$ cat src/rtl/reg_write_queue_pkg.sv
// Shared constants and the request entry type for the register-file write queue.
package reg_write_queue_pkg;

  localparam int DATA_W     = 6;
  localparam int NREGS_DEF  = 8;
  localparam int ADDR_W_DEF = 3;

  typedef struct packed {
    logic [ADDR_W_DEF-1:0] addr;
    logic [DATA_W-1:0]     data;
  } req_entry_t;

endpackage

$ cat src/rtl/wq_fifo.sv
// Synchronous FIFO holding pending register writes; pointers wrap modulo DEPTH.
module wq_fifo #(
  parameter  int DEPTH = 4,
  parameter  int WIDTH = 9,
  localparam int LVL_W = $clog2(DEPTH + 1)
) (
  input  logic             clk,
  input  logic             rst,
  input  logic             push,
  input  logic [WIDTH-1:0] push_data,
  input  logic             pop,
  output logic [WIDTH-1:0] pop_data,
  output logic             full,
  output logic             empty,
  output logic [LVL_W-1:0] level
);

  localparam int PTR_W = $clog2(DEPTH);

  logic [WIDTH-1:0] mem [DEPTH];
  logic [PTR_W-1:0] wr_ptr;
  logic [PTR_W-1:0] rd_ptr;
  logic             do_push;
  logic             do_pop;

  assign full     = (level == LVL_W'(DEPTH));
  assign empty    = (level == '0);
  assign do_push  = push & ~full;
  assign do_pop   = pop & ~empty;
  assign pop_data = mem[rd_ptr];

  always_ff @(posedge clk) begin
    if (!rst) begin
      wr_ptr <= '0;
      rd_ptr <= '0;
      level  <= '0;
    end else begin
      if (do_push) wr_ptr <= wr_ptr + 1'b1;
      if (do_pop)  rd_ptr <= rd_ptr + 1'b1;
      level <= level + LVL_W'(do_push) - LVL_W'(do_pop);
    end
  end

  // Storage carries data only, so it is left out of reset.
  always_ff @(posedge clk) begin
    if (do_push) mem[wr_ptr] <= push_data;
  end

endmodule

$ cat src/rtl/reg_write_queue.sv
// Register-file write front end: queues (addr,data) requests and retires one per cycle
// as a one-hot select plus write strobe; also keeps a sticky error flag.
module reg_write_queue
  import reg_write_queue_pkg::*;
#(
  parameter  int NREGS  = NREGS_DEF,
  parameter  int ADDR_W = ADDR_W_DEF,
  parameter  int DEPTH  = 4,
  localparam int LVL_W  = $clog2(DEPTH + 1)
) (
  input  logic              clk,
  input  logic              rst,
  input  logic              req_valid,
  input  logic [ADDR_W-1:0] req_addr,
  input  logic [DATA_W-1:0] req_data,
  output logic              req_ready,
  input  logic              hold,
  output logic [NREGS-1:0]  chosen,
  output logic              w_en,
  output logic [DATA_W-1:0] w_data,
  input  logic [NREGS-1:0]  reg_err,
  output logic              err,
  output logic [LVL_W-1:0]  level
);

  localparam int ENT_W = ADDR_W + DATA_W;

  logic              push;
  logic              pop;
  logic              full;
  logic              empty;
  logic [ENT_W-1:0]  head;
  logic [ADDR_W-1:0] head_addr;
  logic [DATA_W-1:0] head_data;
  logic              legal;

  logic              w_en_p1;
  logic [NREGS-1:0]  chosen_p1;
  logic [DATA_W-1:0] w_data_p1;
  logic              err_p1;

  function automatic logic [NREGS-1:0] decode(input logic [ADDR_W-1:0] a);
    logic [NREGS-1:0] v;
    v = '0;
    for (int i = 0; i < NREGS; i++) v[i] = (a == ADDR_W'(i));
    return v;
  endfunction

  // Ready is not pop-aware: a full queue refuses even when it drains this cycle.
  assign req_ready = rst & ~full;
  assign push      = req_valid & req_ready;
  assign pop       = ~empty & ~hold;
  assign {head_addr, head_data} = head;

  wq_fifo #(
    .DEPTH (DEPTH),
    .WIDTH (ENT_W)
  ) u_fifo (
    .clk       (clk),
    .rst       (rst),
    .push      (push),
    .push_data ({req_addr, req_data}),
    .pop       (pop),
    .pop_data  (head),
    .full      (full),
    .empty     (empty),
    .level     (level)
  );

  generate
    if (NREGS < (1 << ADDR_W)) begin : g_addr_chk
      assign legal = ({1'b0, head_addr} < (ADDR_W + 1)'(NREGS));
    end else begin : g_addr_full
      assign legal = 1'b1;
    end
  endgenerate

  // Stage p1: retire register, one pulse per legal pop; illegal entries raise err instead.
  always_ff @(posedge clk) begin
    if (!rst) begin
      w_en_p1   <= 1'b0;
      chosen_p1 <= '0;
      w_data_p1 <= '0;
      err_p1    <= 1'b0;
    end else begin
      w_en_p1   <= pop & legal;
      chosen_p1 <= (pop & legal) ? decode(head_addr) : '0;
      if (pop & legal) w_data_p1 <= head_data;
      if ((|reg_err) | (pop & ~legal)) err_p1 <= 1'b1;
    end
  end

  assign w_en   = w_en_p1;
  assign chosen = chosen_p1;
  assign w_data = w_data_p1;
  assign err    = err_p1;

endmodule

$ cat config.mk
export PLATFORM = asap7
export DESIGN_NAME = reg_write_queue
export DESIGN_NICKNAME = d
export VERILOG_FILES = /design/src/rtl/reg_write_queue_pkg.sv /design/src/rtl/wq_fifo.sv /design/src/rtl/reg_write_queue.sv
export SDC_FILE = /design/constraint.sdc
export NUM_CORES = 1
export LEC_CHECK = 0
export ABC_CLOCK_PERIOD_IN_PS = 450
export BUFFER_PORTS_ARGS = -buffer_cell BUFx2_ASAP7_75t_R
export CORE_MARGIN = 2
export CORE_UTILIZATION = 60
export CORNER = TC
export DETAILED_ROUTE_END_ITERATION = 8
export GPL_ROUTABILITY_DRIVEN = 0
export PLACE_DENSITY = 0.84
export SLEW_MARGIN = 40
export SYNTH_ARGS = -nofsm -noshare
export SYNTH_HDL_FRONTEND = slang
export SYNTH_SLANG_ARGS = --single-unit
export TNS_END_PERCENT = 50
$ cat constraint.sdc
# times in ps, capacitances in fF
create_clock -name clk -period 450 [get_ports clk]
set_clock_uncertainty 5 [all_clocks]
set_input_delay 67.5 -clock clk [delete_from_list [all_inputs] [get_ports clk]]
set_output_delay 67.5 -clock clk [all_outputs]
set_load 2 [all_outputs]
* Yosys cells after proc, flatten, opt, wreduce, memory -nomap -nowiden
Memories as Yosys holds them, arrays and structs flattened. A register that Yosys moved wholly into a read port is not among the register bits.
Cells that the tools add are included.
** Cells by class
- Add/subtract/negate cells :: 4
- Multipliers :: 0
- Div/mod/pow operators :: 0
- Order comparisons :: 0
- Equal/unequal tests :: 8
- Shift-type cells :: 0
- Muxes and demuxes :: 4
- Bitwise logic cells :: 8
- Reduce and logical (&&, ||, !) cells :: 4
** Operator list (count)
- == test 3 bit (second input constant) :: 5
- OR reduction 8 bit :: 1
- == test 3 x 2 -> 1 bit (second input constant) :: 2
- logical NOT 3 bit :: 2
- bitwise AND 1 bit :: 5
- adder 2 x 1 -> 2 bit (second input constant) :: 2
- 2-to-1 mux 2 bit :: 2
- adder 3 x 1 -> 3 bit :: 1
- == test 3 x 1 -> 1 bit (second input constant) :: 1
- NOT 1 bit :: 3
- subtractor 3 x 1 -> 3 bit :: 1
- 2-to-1 mux 1 bit :: 2
- AND reduction 2 bit :: 1
** Word-level totals
- Register bits :: 23
- Latch bits :: 0
- Bits in writable memories :: 36
- ROM bits :: 0
- Input bits :: 21
- Output and inout bits :: 20
- Word-level logic and storage cells :: 36
- Memories kept :: 1
** Memory list
- u_fifo.mem :: depth 4, bits a word 9, rd ports 1, clocked after Yosys merged registers in 1, write ports 1, RTL line wq_fifo.sv:20 : logic [WIDTH-1:0] mem [DEPTH];

* Longest topological paths before layout
Gate-level depths: netlist of the first run.
- Depth in word-level cells :: 7
- Gate-level depth with buffers :: 9
- Gate-level depth less buffers :: 9

* Modules after synthesis
From an unflattened synthesis of the first run, not the netlist that was laid out.
** Unflattened totals
- Cells, all modules :: 317
- Area total of the unflattened synthesis :: 40.416 sq um
** Modules (own cells, without submodules)
- wq_fifo :: instances 1, cells each 249, area each 31.712 sq um, sequential area each 13.122 sq um
- reg_write_queue :: instances 1, cells each 68, area each 8.704 sq um, sequential area each 4.666 sq um

* Worst setup path after synthesis of the first run
Ideal clock, no wire load.
- Path kind :: input port to flip-flop
- Start :: input port hold
- End :: register u_fifo.level[2]
- Library setup time :: 17.2 ps
- Arrival time :: 306.9 ps
- Required time :: 427.8 ps
- Slack :: 120.9 ps
- Stages on the path :: 9
- Buffers on the path :: 1
- Cells stage by stage :: BUFx2 AOI21x1 AND2x2 AOI21x1 OR2x2 FAx1 XNOR2x2 XNOR2x2 AND2x2
** On the way
- Word-level cells in the longest chain between the ends :: 4
** RTL lines
- start, declared :: RTL line reg_write_queue.sv:17 : input logic hold,
- NOT 1 bit :: RTL line reg_write_queue.sv:52 : assign pop = ~empty & ~hold;
- bitwise AND 1 bit :: RTL line reg_write_queue.sv:52
- bitwise AND 1 bit :: RTL line wq_fifo.sv:29 : assign do_pop = pop & ~empty;
- subtractor 3 x 1 -> 3 bit :: RTL line wq_fifo.sv:40 : level <= level + LVL_W'(do_push) - LVL_W'(do_pop);
- end signal, assigned :: RTL line wq_fifo.sv:40
- end, declared :: RTL line wq_fifo.sv:15 : output logic [LVL_W-1:0] level
No other way between the ends.
A chain may end at the register's enable or synchronous reset.

* Worst setup path after layout of the first run
- Start :: register u_fifo.level[1]
- End :: register u_fifo.level[2]
** On the way
- Word-level cells in the longest chain between the ends :: 7
- Elaborated cells on any way between the ends :: 11
- Classes of those cells :: 2 x add/sub; 1 x eq/ne; 7 x bitwise; 1 x reduce/logical
** RTL lines
- == test 3 bit :: RTL line wq_fifo.sv:26 : assign full = (level == LVL_W'(DEPTH));
- NOT 1 bit :: RTL line wq_fifo.sv:28, reg_write_queue.sv:50
- bitwise AND 1 bit :: RTL line reg_write_queue.sv:50 : assign req_ready = rst & ~full;
- bitwise AND 1 bit :: RTL line reg_write_queue.sv:51 : assign push = req_valid & req_ready;
- bitwise AND 1 bit :: RTL line wq_fifo.sv:28 : assign do_push = push & ~full;
- adder 3 x 1 -> 3 bit :: RTL line wq_fifo.sv:40
- subtractor 3 x 1 -> 3 bit * :: RTL line wq_fifo.sv:40
Every way passes the cells marked *; elsewhere a longest branch is shown, timed or not.

==> parameters.txt, run 1 <==
Parameter                              Value

Global route
  GR M2 Demand/Resource    12.8%
  Via count of the first global-routing pass    2247
  Total grt overflow    0
  Largest net degree at the start of global routing    25
  Highest-utilization routing layer at the global route stage    M2
  First-pass GRT wire length    1020 um
  Overall fraction of global-route tracks in use    5.36%
  M3 usage    9.10%
  GR Layer Usage M4    2.10%

Clock tree
  Maximum level of the CTS H-tree    3
  CTS hold repair buffers    0
  Bufs on Longest Clock Path    2
  TritonCTS clock tree    built
  Clock net sink count    61
  PostCTS Resize Cnt    0
  Clock-pin slew of the registers on the worst-case setup and hold paths    32 ps
  Inserted Clock Buffers    9
  Clock tree root buffer cell    BUFx2_ASAP7_75t_R
  Clock insertion delay at the later pin of the skew report    61 ps
  # Post-CTS Setup Buffers    0

Drt
  DRC violation count after routing    0
  Routed Antenna Nets    0
  Total number of vias    2469
  Vias per Instance    6.27
  First-pass detailed-route iteration total    2
  Wire per inst    1.54 um
  DRC violation total after the first TritonRoute iteration    40
  Overall routed net length    607 um

Synth
  Sequential element share of the synthesized area    45.5%
  Total of flip-flops plus latches after synthesis    61
  Mean cell area of the mapped netlist    0.132 um^2
  Distinct cells, synth    27
  Predominant post-synthesis flop cell    DFFHQNx1_ASAP7_75t_R
  Top-area cell type share of the netlist area    45.5%
  Post-synthesis net count    318
  Cell type with the highest aggregate area in the netlist    DFFHQNx1_ASAP7_75t_R
  Synth warn    1
  Netlist area before placement    39.1 um^2
  Main area contributors after synthesis    DFFHQNx1_ASAP7_75t_R, NAND2x1_ASAP7_75t_R, OA211x2_ASAP7_75t_R
  Asr flop ratio synth    0%
  Syn Inst Count    296

STA
  FMAX    2.96 GHz
  Fin crit share    75.0%
  Number of hold-slack violations in the final timing report    0
  Setup repair after global routing missed its margin    false
  Final setup slack of the worst path    113 ps
  Final setup vio count    0
  Transition time at the pin with the least slew margin    167 ps
  Final number of max-transition violations    0
  Total negative slack    0 ps
  Headroom to the max-slew limit    47.8%
  Final worst path period need    337 ps

Final layout
  Net total in the final layout    354
  Synth-to-layout area growth    11.3%
  Fill cells    337
  Antenna diode count    0
  Proportion of layout cells with a drive suffix above 1    35.7%
  Final core utilization    69.5%

Power
  Switching fraction of total power    31.0%
  Clock power frac    18.2%
  VDD IR max    3.20 mV
  Total net switching power    197 uW
  Sequential fraction of design power    45.9%
  Internal power    437 uW
  Leakage component of the power    0.0360 uW
  Power per cell area    14600 nW/um^2
  Logic pwr share    35.9%

Placement
  Port bufs    40
  Detail Placement HPWL    449 um
  Pre-CTS WS    106 ps

Floorplanning
  Die Footprint    146 um^2
  Horizontal die dimension    12.1 um
  Number of cell rows    29
  I/O pin total    41
  CORE AREA    62.6 um^2
  Chip height    12.1 um
  Effective utilization at floorplan    62.4%

Setup path
  CP peak stage delay    71 ps
  CP max stage cell    DFFHQNx1_ASAP7_75t_R
  CP cell instances    AND2x4 > AOI21x1 > AND2x2 > AOI21x1 > OR2x2 > FAx1 > XNOR2x2 > XNOR2x2 > AND2x2
  Kind of start point of the critical path    flop
  Endpoint class of the critical path    flop
  Worst path top cell family by delay    simple AND/OR/NAND/NOR gates
  Arrival time at the worst endpoint    386 ps
  Number of buffer and inverter instances along the worst setup path    0
  Worst Path Max Fanout    9
  Setup CP Type    reg2reg
  CP Data Required Time    499 ps

Flow run
  Count of max-cap constraint violations    0

Outcome
  Outcome    finished clean

Hold path
  Worst hold-check path type    in2reg
[final timing paths]
path                    startpoint                to  slack [ps]  cells past startpoint
setup / recovery   u_fifo.level[1]   u_fifo.level[2]         113                      9
hold / removal         req_data[2]  u_fifo.mem[0][2]          22                      2
setup reg to reg   u_fifo.level[1]   u_fifo.level[2]         113                      9
hold reg to reg   u_fifo.mem[3][6]  u_fifo.mem[3][6]          60                      2
[layer usage]
metal  routed length, um  up-vias  share of wire, %
M1                     -     1032                 -
M7                     0        -                 0
M4                    47       26               7.7
M2                   289     1295                48
M6                     0        0                 0
M5                    22        0               3.6
M3                   248      116                41
[metrics by stage]
stage	instances	hold WS, ps	area, um^2	total power [uW]
after floorplan	296	58.9	39.1	498
after global placement	379	60.5	41.8	523
after detailed placement	379	60.3	41.8	526
after CTS	394	20.0	43.5	636
after global routing	394	15.0	43.5	656
final	394	21.9	43.5	634
[flip-flops by register name, summed over array words and instances (netlist names), named ones only]
signal and cells:
chosen 8, err 1, u_fifo.level 3, u_fifo.mem 36
u_fifo.rd_ptr 2, u_fifo.wr_ptr 2, w_data 6, w_en 1
[worst reg2reg max path: stages, from the launching register on]
cell and delay [ps]:
DFFHQNx1_ASAP7_75t_R 71, AND2x4_ASAP7_75t_R 34, AOI21x1_ASAP7_75t_R 34, AND2x2_ASAP7_75t_R 38, AOI21x1_ASAP7_75t_R 11, OR2x2_ASAP7_75t_R 26
FAx1_ASAP7_75t_R 23, XNOR2x2_ASAP7_75t_R 41, XNOR2x2_ASAP7_75t_R 28, AND2x2_ASAP7_75t_R 19
[cell usage after synthesis, drive strengths merged (2+ instances only)]
library cell and number:
DFFHQN 61, INV 42, NAND2 39, AO21 25, OA211 23, NOR2 21
OA21 21, BUF 16, AND3 11, OR3 11, AND2 8, AOI21 5
XNOR2 3, AND4 2, AO211 2, OR2 2
[power by group through the flow]
stage,combinational [uW],clock [uW],sequential [uW]
global placement,225,0,298
global route,240,122,295
floorplan,207,0,291
finish,227,116,291
CTS,228,117,291
detailed placement,228,0,299
[cell families after synthesis]
logic type | count (synthesis) | share of synthesized area (%)
simple gates | 95 | 21.5
fa+ha+maj | 1 | 0.523
xor+xnor | 4 | 1.64
flops | 61 | 45.5
compound gates | 77 | 21.0
buf+inv | 58 | 9.74
[cell usage in the layout (no fill, tap or decap), types with 2 or more instances in the layout]
cell	Yosys	routed
AND2x2_ASAP7_75t_R	7	7
AND3x1_ASAP7_75t_R	11	11
AND4x1_ASAP7_75t_R	2	2
AO211x2_ASAP7_75t_R	2	2
AO21x1_ASAP7_75t_R	23	23
AO21x2_ASAP7_75t_R	2	2
AOI21x1_ASAP7_75t_R	5	5
BUFx2_ASAP7_75t_R	5	50
DFFHQNx1_ASAP7_75t_R	61	61
INVx1_ASAP7_75t_R	40	40
INVx3_ASAP7_75t_R	0	2
NAND2x1_ASAP7_75t_R	39	39
NOR2x1_ASAP7_75t_R	21	21
OA211x2_ASAP7_75t_R	23	23
OA21x2_ASAP7_75t_R	21	21
OR2x2_ASAP7_75t_R	2	2
OR3x1_ASAP7_75t_R	11	11
XNOR2x2_ASAP7_75t_R	3	3
[area by class of cell]
| cell class | instances | area (um^2) | share of cell area, % |
|---|---|---|---|
| clock buffers | 13 | 1.49 | 3.42 |
| clock inverters | 2 | 0.146 | 0.335 |
| repair buffers | 41 | 3.00 | 6.91 |
| multi-input cells | 177 | 17.5 | 40.2 |
| well taps | 58 | 1.69 | 3.89 |
| inverters | 42 | 1.90 | 4.36 |
| flip-flops and latches | 61 | 17.8 | 40.9 |
No activity file was read; power rests on OpenSTA's default activity.
==> run 2, diff against run 1 <==
Settings changed: ABC_CLOCK_PERIOD_IN_PS 450 to 300, CORE_UTILIZATION 60 to 52, PLACE_DENSITY 0.84 to 0.77.
Clock period 450 ps to 300 ps, I/O delays scaled along.
==> run 2 against run 1 <==
Against the previous run:
- flip-flop and latch count is the same
- maximum frequency grew 16%
- clock power grew 77%
- largest power group unchanged
- die area grew 10%
- combinational power grew 61%
- total power grew 57%
- worst setup slack lost 100 ps
- register-to-register slack lost 100 ps
- worst hold slack lost 4.9 ps
- highest routed layer unchanged
==> parameters.txt, run 2 (same netlist as run 1, synthesis figures left out) <==
Parameter                              Value

Clock tree
  PostCTS Resize Cnt    0
  Clock insertion delay at the later pin of the skew report    62 ps
  Bufs on Longest Clock Path    2
  Maximum level of the CTS H-tree    3
  Clock tree root buffer cell    BUFx2_ASAP7_75t_R
  Clock-pin slew of the registers on the worst-case setup and hold paths    30 ps
  TritonCTS clock tree    built
  Inserted Clock Buffers    9
  # Post-CTS Setup Buffers    0
  Clock net sink count    61
  CTS hold repair buffers    7

STA
  Number of hold-slack violations in the final timing report    0
  Final setup slack of the worst path    8.54 ps
  FMAX    3.43 GHz
  Final worst path period need    291 ps
  Setup repair after global routing missed its margin    false
  Fin crit share    97.2%
  Transition time at the pin with the least slew margin    93.0 ps
  Final number of max-transition violations    0
  Final setup vio count    0
  Headroom to the max-slew limit    70.9%

Floorplanning
  Die Footprint    160 um^2
  I/O pin total    41
  Horizontal die dimension    12.7 um
  CORE AREA    71.9 um^2
  Effective utilization at floorplan    54.4%
  Number of cell rows    31
  Chip height    12.7 um

Drt
  Total number of vias    2498
  DRC violation total after the first TritonRoute iteration    63
  Vias per Instance    5.99
  DRC violation count after routing    0
  First-pass detailed-route iteration total    4
  Routed Antenna Nets    0
  Overall routed net length    639 um
  Wire per inst    1.53 um

Hold path
  Hold_sp    req_addr[1]
  Sink of the worst hold path    u_fifo.mem[0][7]
  Worst hold-check path type    in2reg
  Worst Hold Depth    3

Setup path
  Startpoint of the most critical register-to-register path    u_fifo.level[1]
  CP max stage cell    DFFHQNx1_ASAP7_75t_R
  CP cell instances    AND2x4 > AOI21x1 > AND2x4 > AOI21x1 > OR2x2 > FAx1 > XNOR2x2 > XNOR2x2 > AND2x2
  Worst Path Max Fanout    5
  CP peak stage delay    59 ps
  Worst r2r dst    u_fifo.level[2]
  Endpoint class of the critical path    flop
  Worst-case register-to-register setup slack    9 ps
  Setup CP Type    reg2reg
  CP Data Required Time    346 ps
  Kind of start point of the critical path    flop
  Worst r2r path cells    9
  Arrival time at the worst endpoint    337 ps

Flow run
  Count of max-cap constraint violations    0

Outcome
  Outcome    finished clean

Final layout
  Antenna diode count    0
  Synth-to-layout area growth    16.6%
  Number of flip-flops in the largest register    36
  Number of standard cells in the final layout excluding fillers    417
  Commonest cells after routing, fill and taps aside    DFFHQNx1_ASAP7_75t_R, BUFx2_ASAP7_75t_R, INVx1_ASAP7_75t_R, NAND2x1_ASAP7_75t_R
  Top register by number of flip-flops    u_fifo.mem
  Fill cells    375
  Net total in the final layout    372
  Final core utilization    63.4%
  Proportion of layout cells with a drive suffix above 1    39.2%
  Leading cell type in the layout, fill and taps excluded    DFFHQNx1_ASAP7_75t_R

Global route
  Via count of the first global-routing pass    2235
  Overall fraction of global-route tracks in use    4.93%
  Largest net degree at the start of global routing    37
  First-pass GRT wire length    1040 um
  Total grt overflow    0

Placement
  Dpl cells    392
  Pre-CTS WS    7.78 ps
  Port bufs    40
  Detail Placement HPWL    458 um

Power
  VDD IR max    5.31 mV
  Overall power    998 uW
  Leakage component of the power    0.0388 uW
  Power per cell area    21900 nW/um^2
==> run 2: report_power, final <==
part | internal, uW | leakage [uW] | total [uW] | switching, uW
sequential | 374 | 0.0137 | 427 | 53.1
combinational | 205 | 0.0225 | 366 | 161
clock | 120 | 0.00259 | 205 | 85.6
total | 699 | 0.0388 | 998 | 299
==> run 2: worst max-delay path by stage <==
| stage | slack [ps] | start | to |
|---|---|---|---|
| 5_1_grt | 0.4 | u_fifo.level[0] | u_fifo.level[2] |
| 4_1_cts | 8 | u_fifo.level[0] | u_fifo.level[2] |
| 3_3_place_gp | 14 | u_fifo.level[0] | u_fifo.level[2] |
| 2_1_floorplan | -16 | u_fifo.level[0] | u_fifo.level[2] |
| 6_report | 9 | u_fifo.level[1] | u_fifo.level[2] |
| 3_5_place_dp | 8 | u_fifo.level[0] | u_fifo.level[2] |
==> run 2: critical path, delay by kind of cell, from the launching register on <==
| kind | cells | cell delay, ps |
|---|---|---|
| and+or+nand+nor | 4 | 97 |
| xor gates and xnor gates | 2 | 69 |
| DFF | 1 | 59 |
| AOI/OAI and AO/OA | 2 | 27 |
| adders and majority gates | 1 | 24 |
==> run 2: area by class of cell <==
type	instances	area, um^2	share of cell area (%)
Multi-Input combinational cell	177	17.5	38.5
Sequential cell	61	17.8	39.1
Inverter	42	1.90	4.16
Timing Repair Buffer	59	4.51	9.89
Clock buffer	16	2.01	4.42
Tap cell	62	1.81	3.97
==> run 2: stage by stage <==
| stage | area (um^2) | TNS [ps] | hold slack (ps) |
|---|---|---|---|
| CTS | 45.4 | 0 | 0.0556 |
| detailed placement | 42.9 | 0 | 60.6 |
| global placement | 42.9 | 0 | 60.5 |
| global route | 45.5 | 0 | 10.6 |
| finish | 45.5 | 0 | 17.0 |
| floorplan | 39.1 | -15.9 | 48.2 |
==> run 2: layer usage <==
layer | vias to the layer above | global-route usage (%) | routed length (um)
M7 | - | 0 | 0
M1 | 1069 | - | -
M3 | 120 | 8.54 | 269
M4 | 26 | 2.00 | 55
M6 | 0 | 0 | 0
M2 | 1283 | 11.8 | 292
M5 | 0 | 1.93 | 21
==> run 3, diff against run 2 <==
Settings changed: CORE_ASPECT_RATIO from default to 1.2.
==> run 3 against run 2 <==
Against the previous run:
- highest routed layer unchanged
- sequential share of layout area up 0.29 points
- critical endpoint unchanged
- sequential power hardly changed
- maximum frequency down 0.19%
- flip-flop and latch count is the same
- count of clock-buffer cells in the layout is 6 lower
- via count up 2.0%
- combinational power barely moved
- critical path depth is the same
- register-to-register slack hardly changed
==> parameters.txt, run 3 (same netlist as run 1, synthesis figures left out) <==
Parameter                              Value

Outcome
  Outcome    finished clean

Global route
  Largest net degree at the start of global routing    37
  First-pass GRT wire length    1040 um
  Total grt overflow    0
  Via count of the first global-routing pass    2317
  Overall fraction of global-route tracks in use    4.96%

Drt
  Wire per inst    1.48 um
  DRC violation count after routing    0
  First-pass detailed-route iteration total    4
  DRC violation total after the first TritonRoute iteration    43
  Overall routed net length    628 um
  Total number of vias    2547
  Vias per Instance    6.01
  Routed Antenna Nets    0

STA
  FMAX    3.42 GHz
  Tightest hold margin    14.3 ps
  Final worst path period need    292 ps
  Final setup vio count    0
  Number of hold-slack violations in the final timing report    0
  Setup repair after global routing missed its margin    false
  Fin crit share    97.3%
  Final number of max-transition violations    0
  Headroom to the max-slew limit    70.9%
  Transition time at the pin with the least slew margin    93.3 ps

Floorplanning
  CORE AREA    71.9 um^2
  Number of cell rows    34
  Die Footprint    161 um^2
  Chip height    13.5 um
  I/O pin total    41
  Horizontal die dimension    11.9 um
  Effective utilization at floorplan    54.3%

Final layout
  Leading cell type in the layout, fill and taps excluded    DFFHQNx1_ASAP7_75t_R
  Fill cells    418
  Top register by number of flip-flops    u_fifo.mem
  Antenna diode count    0
  Number of standard cells in the final layout excluding fillers    424
  Proportion of layout cells with a drive suffix above 1    39.3%
  Synth-to-layout area growth    15.7%
  Net total in the final layout    373
  Final core utilization    62.9%
  Commonest cells after routing, fill and taps aside    DFFHQNx1_ASAP7_75t_R, BUFx2_ASAP7_75t_R, INVx1_ASAP7_75t_R, NAND2x1_ASAP7_75t_R
  Number of flip-flops in the largest register    36

Setup path
  Worst Path Max Fanout    5
  Setup CP Type    reg2reg
  CP Data Required Time    350 ps
  Endpoint class of the critical path    flop
  Arrival time at the worst endpoint    342 ps
  Kind of start point of the critical path    flop

Clock tree
  TritonCTS clock tree    built
  Clock-pin slew of the registers on the worst-case setup and hold paths    37 ps
  Clock tree root buffer cell    BUFx2_ASAP7_75t_R
  Inserted Clock Buffers    9
  PostCTS Resize Cnt    0
  Maximum level of the CTS H-tree    3
  Clock insertion delay at the later pin of the skew report    62 ps
  Bufs on Longest Clock Path    2
  Clock net sink count    61

Power
  VDD IR max    4.72 mV
  Power per cell area    20900 nW/um^2
  Leakage component of the power    0.0379 uW

Placement
  Detail Placement HPWL    453 um
  Dpl cells    398
  Port bufs    40

Hold path
  Worst hold-check path type    in2reg

Flow run
  Count of max-cap constraint violations    0
## run 3: metal layers
layer,vias up,GRT usage (%),wire length [um]
M7,-,0,0
M6,0,0,0
M5,0,2.47,27
M4,26,1.67,52
M3,111,9.27,281
M2,1339,10.9,266
M1,1071,-,-
## run 3: critical path, cell delays in order, from the launching register on
cell                  delay (ps)
DFFHQNx1_ASAP7_75t_R          61
AND2x4_ASAP7_75t_R            29
AOI21x1_ASAP7_75t_R           17
AND2x4_ASAP7_75t_R            25
AOI21x1_ASAP7_75t_R            9
OR2x2_ASAP7_75t_R             26
FAx1_ASAP7_75t_R              24
XNOR2x2_ASAP7_75t_R           41
XNOR2x2_ASAP7_75t_R           28
AND2x2_ASAP7_75t_R            19
## run 3: path summary, 6_finish.rpt
kind	startpoint	to	slack, ps	cells after the start
setup / recovery	u_fifo.level[0]	u_fifo.level[2]	8	9
hold / removal	req_addr[2]	u_fifo.mem[2][8]	14	3
setup reg to reg	u_fifo.level[0]	u_fifo.level[2]	8	9
hold reg to reg	u_fifo.mem[3][4]	u_fifo.mem[3][4]	59	2
## run 3: timing repair
action | CTS | global route
setup endpoints to repair | 0 | 1
setup buffers | 0 | 1
hold endpoints to repair | 36 | 0
hold buffers | 9 | 0
## run 3: area by class of cell
type / count / area, um^2 / share of cell area [%]
Sequential cell: 61 / 17.8 / 39.4
Multi-Input combinational cell: 177 / 17.5 / 38.8
Timing Repair Buffer: 60 / 4.59 / 10.2
Tap cell: 68 / 1.98 / 4.39
Inverter: 42 / 1.90 / 4.19
Clock buffer: 10 / 0.860 / 1.90
Clock inverter: 6 / 0.554 / 1.23
## run 3: through the flow
stage | area [um^2] | worst slack (ps) | total power [uW] | setup TNS (ps)
2_1_floorplan | 39.1 | -15.9 | 748 | -15.9
3_3_place_gp | 43.0 | 12.6 | 799 | 0
3_5_place_dp | 43.0 | 7.92 | 803 | 0
4_1_cts | 45.1 | 7.39 | 949 | 0
5_1_grt | 45.2 | 0.883 | 981 | 0
6_report | 45.2 | 7.98 | 946 | 0
## run 3: power by group
group	internal [uW]	switching (uW)	total (uW)
combinational	207	161	368
sequential	374	52.6	426
clock	55.1	96.8	152
